<file path="config.mk">
export PLATFORM = ihp-sg13g2
export DESIGN_NAME = analyze_bkt_ctrl_flat
export DESIGN_NICKNAME = d
export VERILOG_FILES = /design/src/rtl/sat_engine_pkg.sv /design/src/rtl/analyze_bkt_ctrl_if.sv /design/src/rtl/max2_tracker.sv /design/src/rtl/analyze_bkt_ctrl.sv /design/src/flat_wrapper.sv
export SDC_FILE = /design/constraint.sdc
export NUM_CORES = 1
export LEC_CHECK = 0
export BUFFER_PORTS_ARGS = -buffer_cell sg13g2_buf_2
export CORE_AREA = 24 24 145 148
export DETAILED_ROUTE_END_ITERATION = 12
export DIE_AREA = 0 0 169 172
export MAX_ROUTING_LAYER = Metal4
export PLACE_DENSITY = 0.8
export SKIP_LAST_GASP = 1
export SLEW_MARGIN = 20
export SYNTH_ARGS = -nofsm -noshare
export SYNTH_HDL_FRONTEND = slang
export SYNTH_SLANG_ARGS = --single-unit
</file>
<file path="constraint.sdc">
create_clock -name clk -period 2.4 [get_ports clk]
set_input_delay 0.24 -clock clk [delete_from_list [all_inputs] [get_ports clk]]
set_output_delay 0.24 -clock clk [all_outputs]
set_load 0.005 [all_outputs]
</file>
<file path="src/rtl/sat_engine_pkg.sv">
// Shared defaults and FSM state encoding for the conflict-analysis / backtrack controller.
package sat_engine_pkg;

  localparam int DEF_NUM_VARS    = 8;
  localparam int DEF_WIDTH_LVL   = 10;
  localparam int DEF_WIDTH_C_LEN = 4;

  typedef enum logic [2:0] {
    IDLE    = 3'd0,
    ANALYZE = 3'd1,
    SCAN    = 3'd2,
    BKT     = 3'd3,
    DONE    = 3'd4
  } state_t;

endpackage

</file>
<file path="src/rtl/analyze_bkt_ctrl_if.sv">
// Request/response bundle between the variable bin (master) and analyze_bkt_ctrl (slave).
interface analyze_bkt_ctrl_if
  import sat_engine_pkg::*;
#(
  parameter int NUM_VARS    = DEF_NUM_VARS,
  parameter int WIDTH_LVL   = DEF_WIDTH_LVL,
  parameter int WIDTH_C_LEN = DEF_WIDTH_C_LEN
);

  logic                          start_i;
  logic [NUM_VARS-1:0]           find_conflict_i;
  logic [NUM_VARS-1:0]           clause_len_i;
  logic [NUM_VARS*WIDTH_LVL-1:0] max_lvl_i;
  logic                          apply_analyze_o;
  logic                          apply_bkt_o;
  logic [WIDTH_LVL-1:0]          bkt_lvl_o;
  logic [WIDTH_C_LEN-1:0]        learnt_len_o;
  logic                          done_o;
  logic                          unsat_o;

  modport master (
    output start_i, find_conflict_i, clause_len_i, max_lvl_i,
    input  apply_analyze_o, apply_bkt_o, bkt_lvl_o, learnt_len_o, done_o, unsat_o
  );

  modport slave (
    input  start_i, find_conflict_i, clause_len_i, max_lvl_i,
    output apply_analyze_o, apply_bkt_o, bkt_lvl_o, learnt_len_o, done_o, unsat_o
  );

endinterface

</file>
<file path="src/rtl/max2_tracker.sv">
// Registered tracker of the highest and second-highest distinct level seen since the last clear.
module max2_tracker
  import sat_engine_pkg::*;
#(
  parameter int WIDTH_LVL = DEF_WIDTH_LVL
) (
  input  logic                 clk,
  input  logic                 rst,
  input  logic                 clr,
  input  logic                 en,
  input  logic [WIDTH_LVL-1:0] lvl,
  output logic [WIDTH_LVL-1:0] max_nxt_o,
  output logic [WIDTH_LVL-1:0] sec_nxt_o
);

  logic [WIDTH_LVL-1:0] max_q;
  logic [WIDTH_LVL-1:0] sec_q;
  logic [WIDTH_LVL-1:0] max_nxt;
  logic [WIDTH_LVL-1:0] sec_nxt;

  // Second must stay strictly below max, so a repeat of either level is a no-op.
  always_comb begin
    max_nxt = max_q;
    sec_nxt = sec_q;
    if (en) begin
      if (lvl > max_q) begin
        max_nxt = lvl;
        sec_nxt = max_q;
      end else if ((lvl < max_q) && (lvl > sec_q)) begin
        sec_nxt = lvl;
      end
    end
  end

  always_ff @(posedge clk) begin
    if (!rst) begin
      max_q <= '0;
      sec_q <= '0;
    end else if (clr) begin
      max_q <= '0;
      sec_q <= '0;
    end else begin
      max_q <= max_nxt;
      sec_q <= sec_nxt;
    end
  end

  assign max_nxt_o = max_nxt;
  assign sec_nxt_o = sec_nxt;

endmodule

</file>
<file path="src/rtl/analyze_bkt_ctrl.sv">
// Conflict-analysis / backtrack sequencer for one variable bin.
// Optional ANALYZE watchdog enabled by defining ANALYZE_TIMEOUT_EN.
module analyze_bkt_ctrl
  import sat_engine_pkg::*;
#(
  parameter int NUM_VARS    = DEF_NUM_VARS,
  parameter int WIDTH_LVL   = DEF_WIDTH_LVL,
  parameter int WIDTH_C_LEN = DEF_WIDTH_C_LEN
) (
  input logic               clk,
  input logic               rst,
  analyze_bkt_ctrl_if.slave bus
);

  localparam int IDX_W = (NUM_VARS > 1) ? $clog2(NUM_VARS) : 1;

  function automatic logic [WIDTH_C_LEN-1:0] sat_inc(input logic [WIDTH_C_LEN-1:0] v);
    return (&v) ? v : v + 1'b1;
  endfunction

  state_t                 state_q, state_nxt;
  logic [IDX_W-1:0]       idx_q;
  logic [NUM_VARS-1:0]    fc_q;
  logic                   an_seen_q;
  logic [WIDTH_C_LEN-1:0] len_q, len_nxt;
  logic [WIDTH_LVL-1:0]   bkt_lvl_q;
  logic [WIDTH_C_LEN-1:0] learnt_q;
  logic                   unsat_q;

  logic                   accept;
  logic                   scan_last;
  logic                   an_stable;
  logic                   an_timeout;
  logic                   unsat_cond;
  logic                   cur_flag;
  logic [WIDTH_LVL-1:0]   cur_lvl;
  logic [WIDTH_LVL-1:0]   max_nxt;
  logic [WIDTH_LVL-1:0]   sec_nxt;

  assign accept    = (state_q == IDLE) && bus.start_i;
  assign scan_last = (state_q == SCAN) && (idx_q == IDX_W'(NUM_VARS - 1));
  // an_seen_q marks that fc_q already holds a value captured inside this ANALYZE visit.
  assign an_stable = (state_q == ANALYZE) && an_seen_q && (bus.find_conflict_i == fc_q);

`ifdef ANALYZE_TIMEOUT_EN
  localparam int TO_W = $clog2(2 * NUM_VARS);
  logic [TO_W-1:0] to_cnt_q;

  always_ff @(posedge clk) begin
    if (!rst) begin
      to_cnt_q <= '0;
    end else if (state_q == ANALYZE) begin
      to_cnt_q <= to_cnt_q + 1'b1;
    end else begin
      to_cnt_q <= '0;
    end
  end

  assign an_timeout = (state_q == ANALYZE) && (to_cnt_q == TO_W'(2 * NUM_VARS - 1));
`else
  assign an_timeout = 1'b0;
`endif

  always_comb begin
    cur_flag = 1'b0;
    cur_lvl  = '0;
    for (int k = 0; k < NUM_VARS; k++) begin
      if (idx_q == IDX_W'(k)) begin
        cur_flag = bus.clause_len_i[k];
        cur_lvl  = bus.max_lvl_i[k*WIDTH_LVL +: WIDTH_LVL];
      end
    end
  end

  assign len_nxt = ((state_q == SCAN) && cur_flag) ? sat_inc(len_q) : len_q;

  max2_tracker #(.WIDTH_LVL(WIDTH_LVL)) u_max2 (
    .clk       (clk),
    .rst       (rst),
    .clr       (accept),
    .en        ((state_q == SCAN) && cur_flag),
    .lvl       (cur_lvl),
    .max_nxt_o (max_nxt),
    .sec_nxt_o (sec_nxt)
  );

  // Decision uses the post-update values so the last variable counts without an extra cycle.
  assign unsat_cond = (len_nxt == '0) || (max_nxt == '0);

  always_comb begin
    state_nxt = state_q;
    case (state_q)
      IDLE:    if (bus.start_i) state_nxt = ANALYZE;
      ANALYZE: if (an_stable || an_timeout) state_nxt = SCAN;
      SCAN:    if (scan_last) state_nxt = unsat_cond ? DONE : BKT;
      BKT:     state_nxt = DONE;
      DONE:    state_nxt = IDLE;
      default: state_nxt = IDLE;
    endcase
  end

  always_ff @(posedge clk) begin
    if (!rst) begin
      state_q   <= IDLE;
      idx_q     <= '0;
      fc_q      <= '0;
      an_seen_q <= 1'b0;
      len_q     <= '0;
      bkt_lvl_q <= '0;
      learnt_q  <= '0;
      unsat_q   <= 1'b0;
    end else begin
      state_q   <= state_nxt;
      an_seen_q <= (state_q == ANALYZE);
      unsat_q   <= scan_last && unsat_cond;
      idx_q     <= ((state_q == SCAN) && !scan_last) ? idx_q + 1'b1 : '0;
      if (state_q == ANALYZE) fc_q <= bus.find_conflict_i;
      if (accept) begin
        len_q     <= '0;
        bkt_lvl_q <= '0;
        learnt_q  <= '0;
      end else begin
        if (state_q == SCAN) len_q <= len_nxt;
        if (scan_last && !unsat_cond) begin
          bkt_lvl_q <= sec_nxt;
          learnt_q  <= len_nxt;
        end
      end
    end
  end

  assign bus.apply_analyze_o = (state_q == ANALYZE) || (state_q == SCAN);
  assign bus.apply_bkt_o     = (state_q == BKT);
  assign bus.done_o          = (state_q == DONE);
  assign bus.unsat_o         = (state_q == DONE) && unsat_q;
  assign bus.bkt_lvl_o       = bkt_lvl_q;
  assign bus.learnt_len_o    = learnt_q;

endmodule

</file>
<file path="src/flat_wrapper.sv">
// flat-port wrapper written by rule: the top's interface ports become plain ports
module analyze_bkt_ctrl_flat import sat_engine_pkg::*;
#(
  parameter int NUM_VARS    = DEF_NUM_VARS,
  parameter int WIDTH_LVL   = DEF_WIDTH_LVL,
  parameter int WIDTH_C_LEN = DEF_WIDTH_C_LEN
)
  (clk, rst, bus_start_i, bus_find_conflict_i, bus_clause_len_i, bus_max_lvl_i, bus_apply_analyze_o, bus_apply_bkt_o, bus_bkt_lvl_o, bus_learnt_len_o, bus_done_o, bus_unsat_o);
  analyze_bkt_ctrl_if #(.NUM_VARS(NUM_VARS), .WIDTH_LVL(WIDTH_LVL), .WIDTH_C_LEN(WIDTH_C_LEN)) bus_i ();
  input logic clk;
  input logic rst;
  input wire logic [$bits(bus_i.start_i)-1:0] bus_start_i;
  input wire logic [$bits(bus_i.find_conflict_i)-1:0] bus_find_conflict_i;
  input wire logic [$bits(bus_i.clause_len_i)-1:0] bus_clause_len_i;
  input wire logic [$bits(bus_i.max_lvl_i)-1:0] bus_max_lvl_i;
  output wire logic [$bits(bus_i.apply_analyze_o)-1:0] bus_apply_analyze_o;
  output wire logic [$bits(bus_i.apply_bkt_o)-1:0] bus_apply_bkt_o;
  output wire logic [$bits(bus_i.bkt_lvl_o)-1:0] bus_bkt_lvl_o;
  output wire logic [$bits(bus_i.learnt_len_o)-1:0] bus_learnt_len_o;
  output wire logic [$bits(bus_i.done_o)-1:0] bus_done_o;
  output wire logic [$bits(bus_i.unsat_o)-1:0] bus_unsat_o;
  assign bus_i.start_i = bus_start_i;
  assign bus_i.find_conflict_i = bus_find_conflict_i;
  assign bus_i.clause_len_i = bus_clause_len_i;
  assign bus_i.max_lvl_i = bus_max_lvl_i;
  assign bus_apply_analyze_o = bus_i.apply_analyze_o;
  assign bus_apply_bkt_o = bus_i.apply_bkt_o;
  assign bus_bkt_lvl_o = bus_i.bkt_lvl_o;
  assign bus_learnt_len_o = bus_i.learnt_len_o;
  assign bus_done_o = bus_i.done_o;
  assign bus_unsat_o = bus_i.unsat_o;
  analyze_bkt_ctrl #(.NUM_VARS(NUM_VARS), .WIDTH_LVL(WIDTH_LVL), .WIDTH_C_LEN(WIDTH_C_LEN)) u_core (.clk(clk), .rst(rst), .bus(bus_i));
endmodule
</file>
<file path="ihp-sg13g2_excerpts/config.mk">
# Excerpt of ihp-sg13g2/config.mk
# The design's config.mk overrides what is set with ?=.
export DONT_USE_CELLS += \
sg13g2_lgcp_1 \
sg13g2_sighold \
sg13g2_slgcp_1 \
sg13g2_dfrbp_2
export IO_PLACER_V ?= Metal2
export IO_PLACER_H ?= Metal3
export MIN_ROUTING_LAYER    ?= Metal2
export MAX_ROUTING_LAYER    ?= Metal5
</file>
<file path="ihp-sg13g2_excerpts/tech.lef">
# Excerpt of ihp-sg13g2/lef/sg13g2_tech.lef
LAYER Metal2
  TYPE ROUTING ;
  DIRECTION VERTICAL ;
  PITCH 0.48 ;
  WIDTH 0.20 ;
END Metal2
LAYER Metal3
  TYPE ROUTING ;
  DIRECTION HORIZONTAL ;
  PITCH 0.42 ;
  WIDTH 0.20 ;
END Metal3
LAYER Metal4
  TYPE ROUTING ;
  DIRECTION VERTICAL ;
  PITCH 0.48 ;
  WIDTH 0.20 ;
END Metal4
LAYER Metal5
  TYPE ROUTING ;
  DIRECTION HORIZONTAL ;
  PITCH 0.42 ;
  WIDTH 0.20 ;
END Metal5
# Excerpt of ihp-sg13g2/lef/sg13g2_stdcell.lef
SITE CoreSite
  CLASS CORE ;
  SIZE 0.48 BY 3.78 ;
END CoreSite
</file>
<file path="ihp-sg13g2_excerpts/setRC.tcl">
# Excerpt of ihp-sg13g2/setRC.tcl
# Resistance in kohm and capacitance in pF, per um of wire. Final timing uses extracted values instead.
set_layer_rc -layer Metal2 -resistance 2.53519E-03 -capacitance 1.69121E-04
set_layer_rc -layer Metal3 -resistance 1.54329E-03 -capacitance 1.82832E-04
set_layer_rc -layer Metal4 -resistance 6.31424E-04 -capacitance 1.66454E-04
set_layer_rc -layer Metal5 -resistance 6.84051E-04 -capacitance 8.57431E-05
set_wire_rc -signal -resistance 2.07259E-03 -capacitance 1.73072E-04
set_wire_rc -clock -resistance 2.48603E-03 -capacitance 1.44812E-04
</file>
<file path="ihp-sg13g2_excerpts/cells.lib">
/* Excerpt of the cell library that the flow read, with its values unchanged. Cells: for some kinds
   of gate, the type with the most total area after synthesis (run 1). It also covers part of the
   worst setup path after layout (run 1). Delay tables are given for some arcs of that path, cut to
   the rows and columns near its slews and loads. Where several tables fit an arc's edges, the
   slowest sets its delay; tables that set no delay on this path are left out. Everything else is
   left out. */
/* ihp-sg13g2/lib/sg13g2_stdcell_typ_1p20V_25C.lib */
library (sg13g2_stdcell_typ_1p20V_25C) {
  delay_model : table_lookup;
  capacitive_load_unit (1,pf);
  leakage_power_unit : "1pW";
  time_unit : "1ns";
  voltage_unit : "1V";
  nom_temperature : 25;
  nom_voltage : 1.2;
  operating_conditions (sg13g2_stdcell_typ_1p20V_25C) {
    process : 1;
    temperature : 25;
    voltage : 1.2;
  }
  lu_table_template (TIMING_DELAY_7x7ds1) {
    variable_1 : input_net_transition;
    variable_2 : total_output_net_capacitance;
  }
  cell (sg13g2_a221oi_1) {
    area : 14.5152;
    pin (Y) {
      direction : "output";
      function : "!((A1*A2)+(B1*B2)+C1)";
      max_capacitance : 0.3;
      timing () {
        related_pin : "B1";
        timing_sense : negative_unate;
        timing_type : combinational;
        when : "(A1 * !A2 * B2 * !C1)";
        cell_rise (TIMING_DELAY_7x7ds1) {
          index_1 ("0.0186, 0.0966");
          index_2 ("0.001, 0.0234, 0.039");
          values ( \
            "0.0954356, 0.296232, 0.433787", \
            "0.122105, 0.32595, 0.464102" \
          );
        }
      }
    }
    pin (A1) {
      direction : "input";
      capacitance : 0.00296655;
    }
    pin (A2) {
      direction : "input";
      capacitance : 0.00300247;
    }
    pin (B1) {
      direction : "input";
      capacitance : 0.00292453;
    }
    pin (B2) {
      direction : "input";
      capacitance : 0.00302059;
    }
    pin (C1) {
      direction : "input";
      capacitance : 0.0028559;
    }
  }
  cell (sg13g2_and2_1) {
    area : 9.072;
    pin (X) {
      direction : "output";
      function : "(A*B)";
      max_capacitance : 0.3;
      timing () {
        related_pin : "A";
        timing_sense : positive_unate;
        timing_type : combinational;
        cell_fall (TIMING_DELAY_7x7ds1) {
          index_1 ("0.0186, 0.0966");
          index_2 ("0.001, 0.0234");
          values ( \
            "0.0563805, 0.112298", \
            "0.0899375, 0.147249" \
          );
        }
      }
    }
    pin (A) {
      direction : "input";
      capacitance : 0.00254256;
    }
    pin (B) {
      direction : "input";
      capacitance : 0.00253612;
    }
  }
  cell (sg13g2_buf_2) {
    area : 9.072;
    pin (X) {
      direction : "output";
      function : "A";
      max_capacitance : 0.6;
      timing () {
        related_pin : "A";
        timing_sense : positive_unate;
        timing_type : combinational;
        cell_fall (TIMING_DELAY_7x7ds1) {
          index_1 ("0.0186, 0.0966, 0.174");
          index_2 ("0.001, 0.0468");
          values ( \
            "0.0610477, 0.122568", \
            "0.0973287, 0.160149", \
            "0.121182, 0.185907" \
          );
        }
      }
    }
    pin (A) {
      direction : "input";
      capacitance : 0.00261926;
    }
  }
  cell (sg13g2_dfrbpq_1) {
    area : 48.9888;
    cell_leakage_power : 510.516;
    pin (Q) {
      direction : "output";
      function : "IQ";
      max_capacitance : 0.3;
    }
    pin (CLK) {
      direction : "input";
      capacitance : 0.00276968;
    }
    pin (D) {
      direction : "input";
      capacitance : 0.00141962;
    }
    pin (RESET_B) {
      direction : "input";
      capacitance : 0.00508666;
    }
    ff (IQ,IQN) {
      clear : "RESET_B'";
      clocked_on : "CLK";
      next_state : "D";
    }
  }
  cell (sg13g2_dfrbpq_2) {
    area : 50.8032;
    pin (Q) {
      direction : "output";
      function : "IQ";
      max_capacitance : 0.6;
      timing () {
        related_pin : "CLK";
        timing_sense : non_unate;
        timing_type : rising_edge;
        cell_fall (TIMING_DELAY_7x7ds1) {
          index_1 ("0.0186, 0.0966");
          index_2 ("0.001, 0.0468, 0.078");
          values ( \
            "0.166796, 0.229169, 0.264228", \
            "0.204373, 0.266674, 0.301771" \
          );
        }
      }
    }
    pin (CLK) {
      direction : "input";
      capacitance : 0.00277906;
    }
    pin (D) {
      direction : "input";
      capacitance : 0.00142328;
    }
    pin (RESET_B) {
      direction : "input";
      capacitance : 0.00513072;
    }
    ff (IQ,IQN) {
      clear : "RESET_B'";
      clocked_on : "CLK";
      next_state : "D";
    }
  }
  cell (sg13g2_mux2_1) {
    area : 18.144;
    cell_leakage_power : 246.339;
    pin (X) {
      direction : "output";
      function : "(!S*A0)+(S*A1)";
      max_capacitance : 0.3;
    }
    pin (A0) {
      direction : "input";
      capacitance : 0.00278055;
    }
    pin (A1) {
      direction : "input";
      capacitance : 0.00288461;
    }
    pin (S) {
      direction : "input";
      capacitance : 0.00505031;
    }
  }
  cell (sg13g2_mux4_1) {
    area : 38.1024;
    pin (X) {
      direction : "output";
      function : "(A0*(!S0*!S1))+(A1*(S0*!S1))+(A2*(!S0*S1))+(A3*(S0*S1))";
      max_capacitance : 0.3;
      timing () {
        related_pin : "A1";
        timing_sense : positive_unate;
        timing_type : combinational;
        cell_fall (TIMING_DELAY_7x7ds1) {
          index_1 ("0.0186, 0.0966");
          index_2 ("0.001, 0.0234");
          values ( \
            "0.161784, 0.241322", \
            "0.192336, 0.271941" \
          );
        }
      }
    }
    pin (A0) {
      direction : "input";
      capacitance : 0.0027824;
    }
    pin (A1) {
      direction : "input";
      capacitance : 0.00275974;
    }
    pin (A2) {
      direction : "input";
      capacitance : 0.00278105;
    }
    pin (A3) {
      direction : "input";
      capacitance : 0.00284281;
    }
    pin (S0) {
      direction : "input";
      capacitance : 0.00824878;
    }
    pin (S1) {
      direction : "input";
      capacitance : 0.00501805;
    }
  }
  cell (sg13g2_nor2_1) {
    area : 7.2576;
    cell_leakage_power : 82.9235;
    pin (Y) {
      direction : "output";
      function : "!(A+B)";
      max_capacitance : 0.3;
    }
    pin (A) {
      direction : "input";
      capacitance : 0.00304068;
    }
    pin (B) {
      direction : "input";
      capacitance : 0.00291906;
    }
  }
  cell (sg13g2_nor2b_1) {
    area : 9.072;
    pin (Y) {
      direction : "output";
      function : "!(A+!B_N)";
      max_capacitance : 0.3;
      timing () {
        related_pin : "A";
        timing_sense : negative_unate;
        timing_type : combinational;
        cell_fall (TIMING_DELAY_7x7ds1) {
          index_1 ("0.0186, 0.0966");
          index_2 ("0.001, 0.0234, 0.039");
          values ( \
            "0.0218649, 0.0737125, 0.108211", \
            "0.0430792, 0.119788, 0.157283" \
          );
        }
      }
    }
    pin (A) {
      direction : "input";
      capacitance : 0.00292348;
    }
    pin (B_N) {
      direction : "input";
      capacitance : 0.00226593;
    }
  }
  cell (sg13g2_o21ai_1) {
    area : 9.072;
    cell_leakage_power : 126.64;
    pin (Y) {
      direction : "output";
      function : "!((A1+A2)*B1)";
      max_capacitance : 0.3;
    }
    pin (A1) {
      direction : "input";
      capacitance : 0.00337155;
    }
    pin (A2) {
      direction : "input";
      capacitance : 0.0033406;
    }
    pin (B1) {
      direction : "input";
      capacitance : 0.00320963;
    }
  }
}
</file>
== Cells and area after synthesis (run 1), for the excerpt's cell types ==
Instances and area
  dfrbpq_1: number 54, area of all instances 2645.4 um^2
  mux2_1: number 30, area of all instances 544.3 um^2
  mux4_1: number 13, area of all instances 495.3 um^2
  o21ai_1: number 38, area of all instances 344.7 um^2
  nor2_1: number 39, area of all instances 283.0 um^2
  a221oi_1: number 17, area of all instances 246.8 um^2
  and2_1: number 26, area of all instances 235.9 um^2
  nor2b_1: number 16, area of all instances 145.2 um^2
  buf_2: number 10, area of all instances 90.7 um^2
  other types (29): number 241, area of all instances 2806.4 um^2
  all cells: number 484, area of all instances 7837.7 um^2

== Worst setup path after layout (run 1), arc by arc ==
Extracted parasitics: loads include the wires, and delays are computed at the effective capacitance, not at the whole load.
Launch
  kind: register -> register
  launch clock arrival: 0.2373 ns
Arc by arc
  dfrbpq_2: pins CLK->Q, edge in and out rise->fall, input wire delay 0.0000 ns, slew at the input 0.0546 ns, output load 0.0177 pF, arc delay 0.2068 ns, output arrival 0.4441 ns
  buf_4: pins A->X, edge in and out fall->fall, input wire delay 0.0001 ns, slew at the input 0.0398 ns, output load 0.0438 pF, arc delay 0.1022 ns, output arrival 0.5463 ns
  buf_8: pins A->X, edge in and out fall->fall, input wire delay 0.0001 ns, slew at the input 0.0471 ns, output load 0.0099 pF, arc delay 0.0798 ns, output arrival 0.6262 ns
  buf_2: pins A->X, edge in and out fall->fall, input wire delay 0.0001 ns, slew at the input 0.0203 ns, output load 0.0296 pF, arc delay 0.1002 ns, output arrival 0.7264 ns
  buf_1: pins A->X, edge in and out fall->fall, input wire delay 0.0001 ns, slew at the input 0.0570 ns, output load 0.0048 pF, arc delay 0.0783 ns, output arrival 0.8048 ns
  and2_1: pins A->X, edge in and out fall->fall, input wire delay 0.0000 ns, slew at the input 0.0257 ns, output load 0.0031 pF, arc delay 0.0648 ns, output arrival 0.8697 ns
  mux4_1: pins A1->X, edge in and out fall->fall, input wire delay 0.0000 ns, slew at the input 0.0211 ns, output load 0.0101 pF, arc delay 0.1949 ns, output arrival 1.0646 ns
  a21oi_2: pins B1->Y, edge in and out fall->rise, input wire delay 0.0002 ns, slew at the input 0.0589 ns, output load 0.0139 pF, arc delay 0.0934 ns, output arrival 1.1581 ns
  buf_4: pins A->X, edge in and out rise->rise, input wire delay 0.0002 ns, slew at the input 0.0850 ns, output load 0.0336 pF, arc delay 0.1332 ns, output arrival 1.2914 ns
  xnor2_1: pins B->Y, edge in and out rise->fall, input wire delay 0.0005 ns, slew at the input 0.0504 ns, output load 0.0067 pF, arc delay 0.0776 ns, output arrival 1.3695 ns
  nor4_2: pins C->Y, edge in and out fall->rise, input wire delay 0.0001 ns, slew at the input 0.0622 ns, output load 0.0201 pF, arc delay 0.2199 ns, output arrival 1.5894 ns
  nand4_1: pins A->Y, edge in and out rise->fall, input wire delay 0.0004 ns, slew at the input 0.2218 ns, output load 0.0048 pF, arc delay 0.1459 ns, output arrival 1.7358 ns
  nand4_1: pins D->Y, edge in and out fall->rise, input wire delay 0.0001 ns, slew at the input 0.1177 ns, output load 0.0127 pF, arc delay 0.1153 ns, output arrival 1.8511 ns
  buf_1: pins A->X, edge in and out rise->rise, input wire delay 0.0001 ns, slew at the input 0.0880 ns, output load 0.0059 pF, arc delay 0.0937 ns, output arrival 1.9450 ns
  buf_1: pins A->X, edge in and out rise->rise, input wire delay 0.0001 ns, slew at the input 0.0353 ns, output load 0.0182 pF, arc delay 0.1072 ns, output arrival 2.0522 ns
  nor2b_1: pins A->Y, edge in and out rise->fall, input wire delay 0.0001 ns, slew at the input 0.0818 ns, output load 0.0080 pF, arc delay 0.0613 ns, output arrival 2.1136 ns
  a221oi_1: pins B1->Y, edge in and out fall->rise, input wire delay 0.0001 ns, slew at the input 0.0422 ns, output load 0.0074 pF, arc delay 0.1612 ns, output arrival 2.2749 ns
  a21oi_1: pins A2->Y, edge in and out rise->fall, input wire delay 0.0001 ns, slew at the input 0.1587 ns, output load 0.0023 pF, arc delay 0.0945 ns, output arrival 2.3696 ns
End of the path
  arrival: 2.3696 ns
  data required time: 2.5180 ns
  setup slack: 0.1484 ns

==> impl_metrics.json, run 1 <==
{
  "grt_pass1_wl_mm": 27.57,
  "fin_hold_ws_ns": 0.2505,
  "yosys_warnings": 1,
  "die_h_um": 172,
  "intPower_mw": 1.550,
  "status": "complete, no violations",
  "crit_path_start_kind": "flop",
  "fin_crit_ns": 2.252,
  "wl_metal3_mm": 8.386,
  "fin_skew_ns": 0.01218,
  "crit_fanout": 8,
  "fp.dieW_um": 169,
  "grt_start_max_net_pins": 9,
  "power_mw": 1.927,
  "dp_hpwl_mm": 14.62,
  "cts_buffers": 9,
  "clock_latency_ns": 0.24,
  "grt_remaining_overflow": 0,
  "cap_violations": 0,
  "grt_pass1_vias": 4238,
  "drv_fanout": 0,
  "ys_ff_latch": 54,
  "cp-end-kind": "flop",
  "tapCellCount": 0,
  "p_seq_share_pct": 65.5,
  "ant_nets": 0,
  "slew_headroom_pct": 81.33,
  "grtUsageTotal_pct": 11.53,
  "area_delta_synth_final_pct": 18.63,
  "htree_levels": 3,
  "cellLeakagePower_nw": 385.5,
  "p_clk_share_pct": 18.0,
  "antennaDiodeCount": 0,
  "cts_tree": "done",
  "num_rows": 32,
  "drt-initial-drc-count": 323,
  "wirelength_mm": 17.77,
  "period_share_pct": 93.82,
  "layout.cells.non_filler": 687,
  "rr_worst_depth": 17,
  "cp-startpoint": "u_core.idx_q[0]",
  "clockBufferDepth": 2,
  "core_um2": 14630,
  "metal2_length_mm": 8.758,
  "rsz0062_at_grt": "true",
  "worstSetupPathType": "flop to flop",
  "reg2reg_from": "u_core.idx_q[0]",
  "hold_buffers": 0,
  "drive_gt1_share_pct": 24.89,
  "combinationalPowerShare_pct": 16.6,
  "placed_cells": 665,
  "tightest_slew_ns": 0.4682,
  "nNetsFinal": 786,
  "power_density_nw_per_um2": 207.3,
  "hp-class": "primary input to flop",
  "place_congestion": 0.7559,
  "yosys-top-cells-area": "dfrbpq_1 (34%), mux2_1 (6.9%), mux4_1 (6.3%)",
  "synth_top_area_cell": "dfrbpq_1",
  "p_sw_share_pct": 19.56,
  "yosysSeqAreaShare_pct": 33.75,
  "setup_viol": 0,
  "ys_types": 38,
  "rr_endpoint": "u_core.bus.bkt_lvl_o[3]",
  "drc": 0,
  "netlist_area_um2": 7838,
  "synth_top_cell_area_share_pct": 33.75,
  "numPortBuffers": 116,
  "avgSynthCellArea_um2": 16.19,
  "path_clk_slew_ns": 0.05,
  "p_switching_uw": 377.1,
  "fmax_mhz": 444.1,
  "ir_worst_vdd_mv": 2.602,
  "drt_first_pass_iters": 4,
  "wl_per_cell_um": 25.86,
  "cp-endpoint": "u_core.bus.bkt_lvl_o[3]",
  "cp.required_ns": 2.52,
  "start_util_pct": 53.57,
  "die-area_um2": 29070,
  "rrSetupSlack_ns": 0.15,
  "cts_root_buf": "buf_4",
  "clock-sinks": 54,
  "via_per_inst": 5.974,
  "syn_inst": 484,
  "vias": 4104,
  "finalHoldViolCount": 0,
  "drv_slew": 0,
  "io_pins": 117,
  "cp.arrival_ns": 2.37,
  "antenna_found_initial": 0,
  "metal4WireLength_um": 619
}
[how the worst min path moves through the flow]
stage | startpoint | end | slack, ns | depth (start not counted)
6_report | rst | u_core.len_q[2] | 0.25 | 3
3_5_place_dp | u_core.bus.learnt_len_o[2] | u_core.bus.learnt_len_o[2] | 0.28 | 2
5_1_grt | rst | u_core.len_q[2] | 0.24 | 3
2_1_floorplan | u_core.bus.learnt_len_o[0] | u_core.bus.learnt_len_o[0] | 0.27 | 2
3_3_place_gp | u_core.bus.learnt_len_o[2] | u_core.bus.learnt_len_o[2] | 0.28 | 2
4_1_cts | rst | u_core.len_q[2] | 0.23 | 3
[synthesized netlist by cell type (all sizes together)]
cell type  count
a221oi        17
nand4         10
nand2b         5
or4            1
nand3b         5
a21oi         37
nand3         12
xor2          12
nor2          40
and4           2
mux4          13
or2            5
nor4           6
buf           48
and2          26
a21o           8
nand2         23
and3           6
nor3          14
mux2          31
xnor2         18
o21ai         38
tiehi          1
a22oi         13
inv           22
nor2b         17
dfrbpq        54
[per-layer routing]
metal / track usage [%] / part of all wire [%] / vias to the layer above
Metal3: 13.95 / 47 / 118
Metal1: - / - / 2116
Metal5: - / 0 / -
Metal2: 19.79 / 49 / 1870
Metal4: 0.07915 / 3.5 / 0
[cell usage in the layout, fill, tap and decap left out, drive strengths merged]
master and count:
buf 196, tiehi 54, dfrbpq 54, nor2 40, o21ai 38, a21oi 37, mux2 31, and2 26
inv 24, nand2 23, xnor2 18, a221oi 17, nor2b 17, nor3 14, mux4 13, a22oi 13
nand3 12, xor2 12, nand4 10, a21o 8, and3 6, nor4 6, nand3b 5, or2 5
nand2b 5, and4 2, or4 1
[power groups by stage]
| stage | Combinational (mW) | Sequential [mW] | Clock (mW) |
|---|---|---|---|
| 6_report | 0.319 | 1.26 | 0.347 |
| 5_1_grt | 0.349 | 1.26 | 0.384 |
| 3_3_place_gp | 0.293 | 1.28 | 0 |
| 4_1_cts | 0.308 | 1.26 | 0.355 |
| 2_1_floorplan | 0.227 | 1.27 | 0 |
| 3_5_place_dp | 0.304 | 1.28 | 0 |
[flip-flops by register name, summed over array words and instances (netlist names)]
name	cells
u_core.bus.bkt_lvl_o	10
u_core.u_max2.max_q	10
u_core.u_max2.sec_q	10
u_core.fc_q	8
u_core.bus.learnt_len_o	4
u_core.len_q	4
u_core.idx_q	3
u_core.state_q	3
u_core.an_seen_q	1
u_core.unsat_q	1
[timing repair]
action	4_1_cts	5_1_grt
setup buffers	1	10
resized for setup	3	14
pin swaps	4	8
setup endpoints to repair	23	31
[stage by stage]
| step | TNS [ns] | cell area, µm² | setup slack [ns] | util, % |
|---|---|---|---|---|
| after floorplan | 0 | 8223 | 0.4132 | - |
| after CTS | 0 | 9188 | 0.003256 | 62.80 |
| final | 0 | 9299 | 0.1484 | 63.55 |
| after detailed placement | -0.6883 | 9030 | -0.07249 | 61.72 |
| after global placement | 0 | 9023 | 0.1526 | 61.67 |
| after global routing | -0.04309 | 9299 | -0.01212 | 63.55 |
[critical path, stage by stage (launching register included)]
cell	delay (ns)
dfrbpq_2	0.21
buf_4	0.10
buf_8	0.08
buf_2	0.10
buf_1	0.08
and2_1	0.06
mux4_1	0.19
a21oi_2	0.09
buf_4	0.13
xnor2_1	0.08
nor4_2	0.22
nand4_1	0.15
nand4_1	0.12
buf_1	0.09
buf_1	0.11
nor2b_1	0.06
a221oi_1	0.16
a21oi_1	0.09
[layout make-up]
class | instances | area [µm²]
fill | 758 | 5333
multi-input combinational | 359 | 4327
sequential | 54 | 2651
timing repair buffer | 187 | 1666
tie | 54 | 391.9
clock buffer | 9 | 130.6
inverter | 22 | 121.6
clock inverter | 2 | 10.89
[cell families after synthesis]
family	Yosys count	synth area share, %
and+or+nand+nor	172	20.58
AOI/OAI and AO/OA	113	15.55
buffers and inverters	70	10.95
DFF	54	33.75
muxes	44	13.52
xor gates and xnor gates	30	5.556
other	1	0.09260
Power figures use the tool's default switching activity.
==> run 2: changes to the inputs <==
--- a/config.mk
+++ b/config.mk
@@ -6,11 +6,13 @@
 export NUM_CORES = 1
 export LEC_CHECK = 0
 export BUFFER_PORTS_ARGS = -buffer_cell sg13g2_buf_2
-export CORE_AREA = 24 24 145 148
+export CELL_PAD_IN_SITES_DETAIL_PLACEMENT = 1
+export CELL_PAD_IN_SITES_GLOBAL_PLACEMENT = 1
+export CORE_AREA = 24 24 159 162
 export DETAILED_ROUTE_END_ITERATION = 12
-export DIE_AREA = 0 0 169 172
+export DIE_AREA = 0 0 183 186
 export MAX_ROUTING_LAYER = Metal4
-export PLACE_DENSITY = 0.8
+export PLACE_DENSITY_LB_ADDON = 0.1
 export SKIP_LAST_GASP = 1
 export SLEW_MARGIN = 20
 export SYNTH_ARGS = -nofsm -noshare
==> run 2 against run 1 <==
  * Flip-flop and latch count stayed put
  * Clock skew is 0.0052 ns lower
  * Critical path depth is 4 lower
  * Core utilization is 11 points lower
  * Highest routed layer unchanged
  * Combinational power hardly changed
  * First-iteration DRC count is 55% lower
  * Hold slack worse by 0.040 ns
  * Non-clock buffer count is 4 lower
  * Global-route usage is 1.1 points lower
  * Maximum frequency is 2.0% lower
  * Sequential share of layout area is 0.083 points lower
==> impl_metrics.json, run 2 (synthesized netlist as in run 1, its figures left out) <==
{
  "status": "complete, no violations",
  "crit_path_start_kind": "flop",
  "grtUsageTotal_pct": 10.47,
  "ir_worst_vdd_mv": 3.968,
  "clock_latency_ns": 0.23,
  "ant_nets": 0,
  "crit_path_max_incr_delay_ns": 0.28,
  "numPortBuffers": 116,
  "final_common_cell": "buf_2",
  "cap_violations": 0,
  "start_util_pct": 43.92,
  "fin_ws_ns": 0.1016,
  "drv_fanout": 0,
  "die_h_um": 186,
  "dp_hpwl_mm": 15.85,
  "pre_cts_slack_ns": 0.009307,
  "fmax_mhz": 435.1,
  "fin_crit_ns": 2.298,
  "setup_viol": 0,
  "fp.dieW_um": 183,
  "rr_worst_depth": 13,
  "area_delta_synth_final_pct": 18.98,
  "multi_input_area_um2": 4329,
  "dpl_cell_area_um2": 9007,
  "cp.required_ns": 2.51,
  "crit_fanout": 8,
  "wirelength_mm": 18.95,
  "slew_headroom_pct": 86.79,
  "io_pins": 117,
  "worstSetupPathType": "flop to flop",
  "grt_remaining_overflow": 0,
  "nNetsFinal": 782,
  "via_per_inst": 5.791,
  "intPower_mw": 1.552,
  "hp-class": "primary input to flop",
  "combinationalPowerShare_pct": 16.6,
  "vias": 3955,
  "cts_buffers": 9,
  "design_area_um2": 9326,
  "p_clk_share_pct": 17.8,
  "core_um2": 17840,
  "clock-sinks": 54,
  "cellLeakagePower_nw": 505.7,
  "cts_tree": "done",
  "drc": 0,
  "grt_pass1_vias": 4398,
  "nFillCells": 1296,
  "num_rows": 35,
  "metal4WireLength_um": 474,
  "tightest_slew_ns": 0.3313,
  "path_cells": "buf_2 > mux2_1 > mux4_1 > a21oi_2 > xnor2_1 > nor4_2 > nand4_1 > a221oi_1 > buf_8 > buf_2 > buf_1 > a22oi_1 > a21oi_2",
  "drt_first_pass_iters": 4,
  "grt_pass1_wl_mm": 29.25,
  "finalHoldViolCount": 0,
  "tapCellCount": 0,
  "drt-initial-drc-count": 146,
  "power_density_nw_per_um2": 206.4,
  "cp-end-kind": "flop",
  "holdPathStages": 2,
  "p_sw_share_pct": 19.36,
  "die-area_um2": 34040,
  "antenna_found_initial": 0,
  "drv_slew": 0,
  "fin_skew_ns": 0.006970,
  "wl_per_cell_um": 27.74,
  "hold_buffers": 0,
  "period_share_pct": 95.77,
  "layout_common_cells": "buf_2 (128), tiehi (54), dfrbpq_1 (51), buf_1 (42), nor2_1 (39)",
  "cts_root_buf": "buf_4",
  "wl_metal3_mm": 9.439,
  "cp.arrival_ns": 2.41,
  "cpMaxStageDelayCell": "a221oi_1",
  "drive_gt1_share_pct": 25.77,
  "htree_levels": 3,
  "place_congestion": 0.7405,
  "clockBufferDepth": 2,
  "p_switching_uw": 372.6,
  "grt_start_max_net_pins": 9,
  "p_seq_share_pct": 65.6,
  "path_clk_slew_ns": 0.06,
  "ff_latch_area_um2": 2651,
  "antennaDiodeCount": 0,
  "metal2_length_mm": 9.031
}
## run 2: changes by cell type in the layout (fill, tap and decap cells not counted), sizes merged
cell,change
buf,-4
## run 2: final cells by class
| class | instances | share of cell area (%) |
|---|---|---|
| Timing Repair Buffer | 183 | 18.13 |
| Clock buffer | 9 | 1.401 |
| Sequential cell | 54 | 28.42 |
| Clock inverter | 2 | 0.1167 |
| Inverter | 22 | 1.304 |
| Multi-Input combinational cell | 359 | 46.42 |
| Tie cell | 54 | 4.202 |
## run 2: critical path: cells and delay by family (launching register included)
kind	cells	cell delay (ns)
flops	1	0.24
buf+inv	4	0.51
mux	2	0.38
compound gates	4	0.56
xor+xnor	1	0.09
simple gates	2	0.41
## run 2: metal layers
| metal | track usage, % | vias up | share of wire (%) |
|---|---|---|---|
| Metal2 | 17.51 | 1785 | 48 |
| Metal3 | 13.04 | 62 | 50 |
| Metal4 | 0.04013 | 0 | 2.5 |
| Metal1 | - | 2108 | - |
| Metal5 | - | - | 0 |
## run 2: through the flow
step / power [mW] / hold WS [ns] / std cells / util (%) / TNS [ns]
after floorplan: 1.498 / 0.2744 / 537 / - / 0
after global placement: 1.579 / 0.2831 / 658 / 50.47 / 0
after detailed placement: 1.590 / 0.2822 / 658 / 50.47 / 0
after CTS: 1.940 / 0.1907 / 671 / 51.38 / 0
after global routing: 2.016 / 0.1752 / 683 / 52.26 / -0.04430
final: 1.925 / 0.2104 / 683 / 52.26 / 0
## run 2: path summary, 6_finish.rpt
kind | start | end | slack (ns)
worst max-delay path | u_core.idx_q[0] | u_core.u_max2.sec_q[6] | 0.10
worst min-delay path | rst | u_core.fc_q[7] | 0.21
worst max register to register | u_core.idx_q[0] | u_core.u_max2.sec_q[6] | 0.10
worst min register to register | u_core.bus.learnt_len_o[0] | u_core.bus.learnt_len_o[0] | 0.29
## run 2: power by group through the flow
stage	clock network [mW]	logic, mW	registers, mW
floorplan	0	0.227	1.27
global placement	0	0.300	1.28
global route	0.401	0.353	1.26
CTS	0.369	0.311	1.26
detailed placement	0	0.309	1.28
finish	0.343	0.319	1.26
## run 2: repair_timing
| item | in CTS | in global routing |
|---|---|---|
| setup endpoints to repair | 3 | 26 |
| setup buffers | 2 | 12 |
| gates resized for setup | 3 | 19 |
| cloned | 0 | 0 |
| pin swaps | 2 | 15 |
==> run 3: changes to the inputs <==
--- a/config.mk
+++ b/config.mk
@@ -8,9 +8,9 @@
 export BUFFER_PORTS_ARGS = -buffer_cell sg13g2_buf_2
 export CELL_PAD_IN_SITES_DETAIL_PLACEMENT = 1
 export CELL_PAD_IN_SITES_GLOBAL_PLACEMENT = 1
-export CORE_AREA = 24 24 159 162
+export CORE_AREA = 24 24 175 148
 export DETAILED_ROUTE_END_ITERATION = 12
-export DIE_AREA = 0 0 183 186
+export DIE_AREA = 0 0 199 172
 export MAX_ROUTING_LAYER = Metal4
 export PLACE_DENSITY_LB_ADDON = 0.1
 export SKIP_LAST_GASP = 1
==> run 3 against run 2 <==
  * Global-route usage up 0.24 points
  * Highest routed layer unchanged
  * Setup slack better by 0.065 ns
  * Die area up 0.56%
  * Via count down 2.2%
  * Wire length up 1.6%
  * Largest cell class unchanged
  * Clock-buffer cell count unchanged
  * Final area up 0.41%
  * Clock power up 46%
  * Hold slack better by 0.080 ns
==> impl_metrics.json, run 3 (synthesized netlist as in run 1, its figures left out) <==
{
  "status": "complete, no violations",
  "clock_latency_ns": 0.18,
  "fmax_mhz": 447.7,
  "hp-class": "flop to flop",
  "cts_tree": "done",
  "path_delay_family": "simple AND/OR/NAND/NOR gates",
  "wirelength_mm": 19.26,
  "rsz0062_at_grt": "true",
  "power_density_nw_per_um2": 223.1,
  "grtUsageTotal_pct": 10.71,
  "grt_pass1_vias": 4443,
  "htree_levels": 3,
  "ant_nets": 0,
  "cap_violations": 0,
  "dp_hpwl_mm": 16.22,
  "layout_common_cells": "buf_2 (133), tiehi (54), dfrbpq_1 (52), nor2_1 (39), o21ai_1 (38)",
  "grt_remaining_overflow": 0,
  "finalSetupTns_ns": 0,
  "layout.cells.non_filler": 678,
  "ff_latch_area_um2": 2649,
  "cts_root_buf": "buf_8",
  "vias": 3869,
  "crit_top_cell": "a21oi_1",
  "holdPathStages": 2,
  "fp.dieW_um": 199,
  "tightest_slew_ns": 0.2840,
  "drt-initial-drc-count": 163,
  "num_rows": 32,
  "area_delta_synth_final_pct": 19.47,
  "start_util_pct": 42.99,
  "setup_viol": 0,
  "cts_buffers": 9,
  "drv_slew": 0,
  "tapCellCount": 0,
  "clockBufferDepth": 2,
  "period_share_pct": 93.07,
  "finalHoldViolCount": 0,
  "crit_path_max_incr_delay_ns": 0.34,
  "core_um2": 18230,
  "path_cells": "buf_1 > mux4_1 > nor2_2 > xnor2_1 > nor4_2 > a21oi_1 > o21ai_1 > or2_1 > buf_8 > a221oi_1 > a21oi_1",
  "placed_cells": 661,
  "pre_cts_slack_ns": 0.02094,
  "drt_first_pass_iters": 4,
  "dpl_cell_area_um2": 9032,
  "multi_input_area_um2": 4329,
  "clock-sinks": 54,
  "die_h_um": 172,
  "fin_skew_ns": 0.004699,
  "antenna_found_initial": 0,
  "via_per_inst": 5.706,
  "place_congestion": 0.7597,
  "fin_util_pct": 51.36,
  "fin_ws_ns": 0.1662,
  "numPortBuffers": 116,
  "crit_fanout": 8,
  "ir_worst_vdd_mv": 4.701,
  "antennaDiodeCount": 0,
  "cellLeakagePower_nw": 539.8,
  "cp.required_ns": 2.45,
  "grt_start_max_net_pins": 9,
  "power_mw": 2.090,
  "die-area_um2": 34230,
  "drive_gt1_share_pct": 25.96,
  "path_clk_slew_ns": 0.03,
  "grt_pass1_wl_mm": 29.94,
  "drv_fanout": 0,
  "nFillCells": 1297,
  "wl_per_cell_um": 28.40,
  "worst-path-stages": 11,
  "crit_path_start_kind": "flop",
  "drc": 0,
  "cp.arrival_ns": 2.28,
  "io_pins": 117,
  "nNetsFinal": 777,
  "cpMaxStageDelayCell": "mux4_1",
  "path_buf_inv": 2,
  "rr_worst_depth": 11,
  "fin_crit_ns": 2.234,
  "cp-end-kind": "flop",
  "worstSetupPathType": "flop to flop",
  "fin_hold_ws_ns": 0.2901,
  "slew_headroom_pct": 88.68,
  "final_common_cell": "buf_2",
  "design_area_um2": 9364
}
## run 3: cell count changes in the layout (fill, tap and decap cells not counted), sizes merged
cell | previous run | this run
buf | 192 | 187
## run 3: worst paths after layout
kind	slack, ns	from	end
setup / recovery	0.17	u_core.idx_q[2]	u_core.bus.bkt_lvl_o[6]
hold / removal	0.29	u_core.bus.learnt_len_o[2]	u_core.bus.learnt_len_o[2]
setup reg to reg	0.17	u_core.idx_q[2]	u_core.bus.bkt_lvl_o[6]
hold reg to reg	0.29	u_core.bus.learnt_len_o[2]	u_core.bus.learnt_len_o[2]
## run 3: cell type report
cell class                      instances  share of cell area [%]
Tie cell                               54                   4.185
Inverter                               22                   1.279
Timing Repair Buffer                  178                   17.63
Sequential cell                        54                   28.29
Multi-Input combinational cell        359                   46.23
Clock buffer                            9                   2.267
Clock inverter                          2                  0.1163
## run 3: metal layers
metal | global-route usage (%) | vias up | wire length (µm)
Metal1 | - | 2100 | -
Metal2 | 16.89 | 1734 | 9061
Metal3 | 14.16 | 35 | 10090
Metal4 | 0 | 0 | 106
Metal5 | - | - | 0
## run 3: tightest hold or removal path: cells and delay by family, from the launching register on
family | cells | cell delay (ns)
AND/OR/NAND/NOR | 1 | 0.04
AO/OA/AOI/OAI | 1 | 0.04
flip-flops | 1 | 0.18
## run 3: repair_timing
item / CTS / global route
setup endpoints to repair: 0 / 31
setup buffers: 0 / 6
resized for setup: 0 / 16
hold buffers: 0 / 0
## run 3: where the power goes
part	internal, mW	switching, mW
combinational	0.162	0.156
sequential	1.25	0.0164
clock	0.279	0.223
total	1.69	0.396
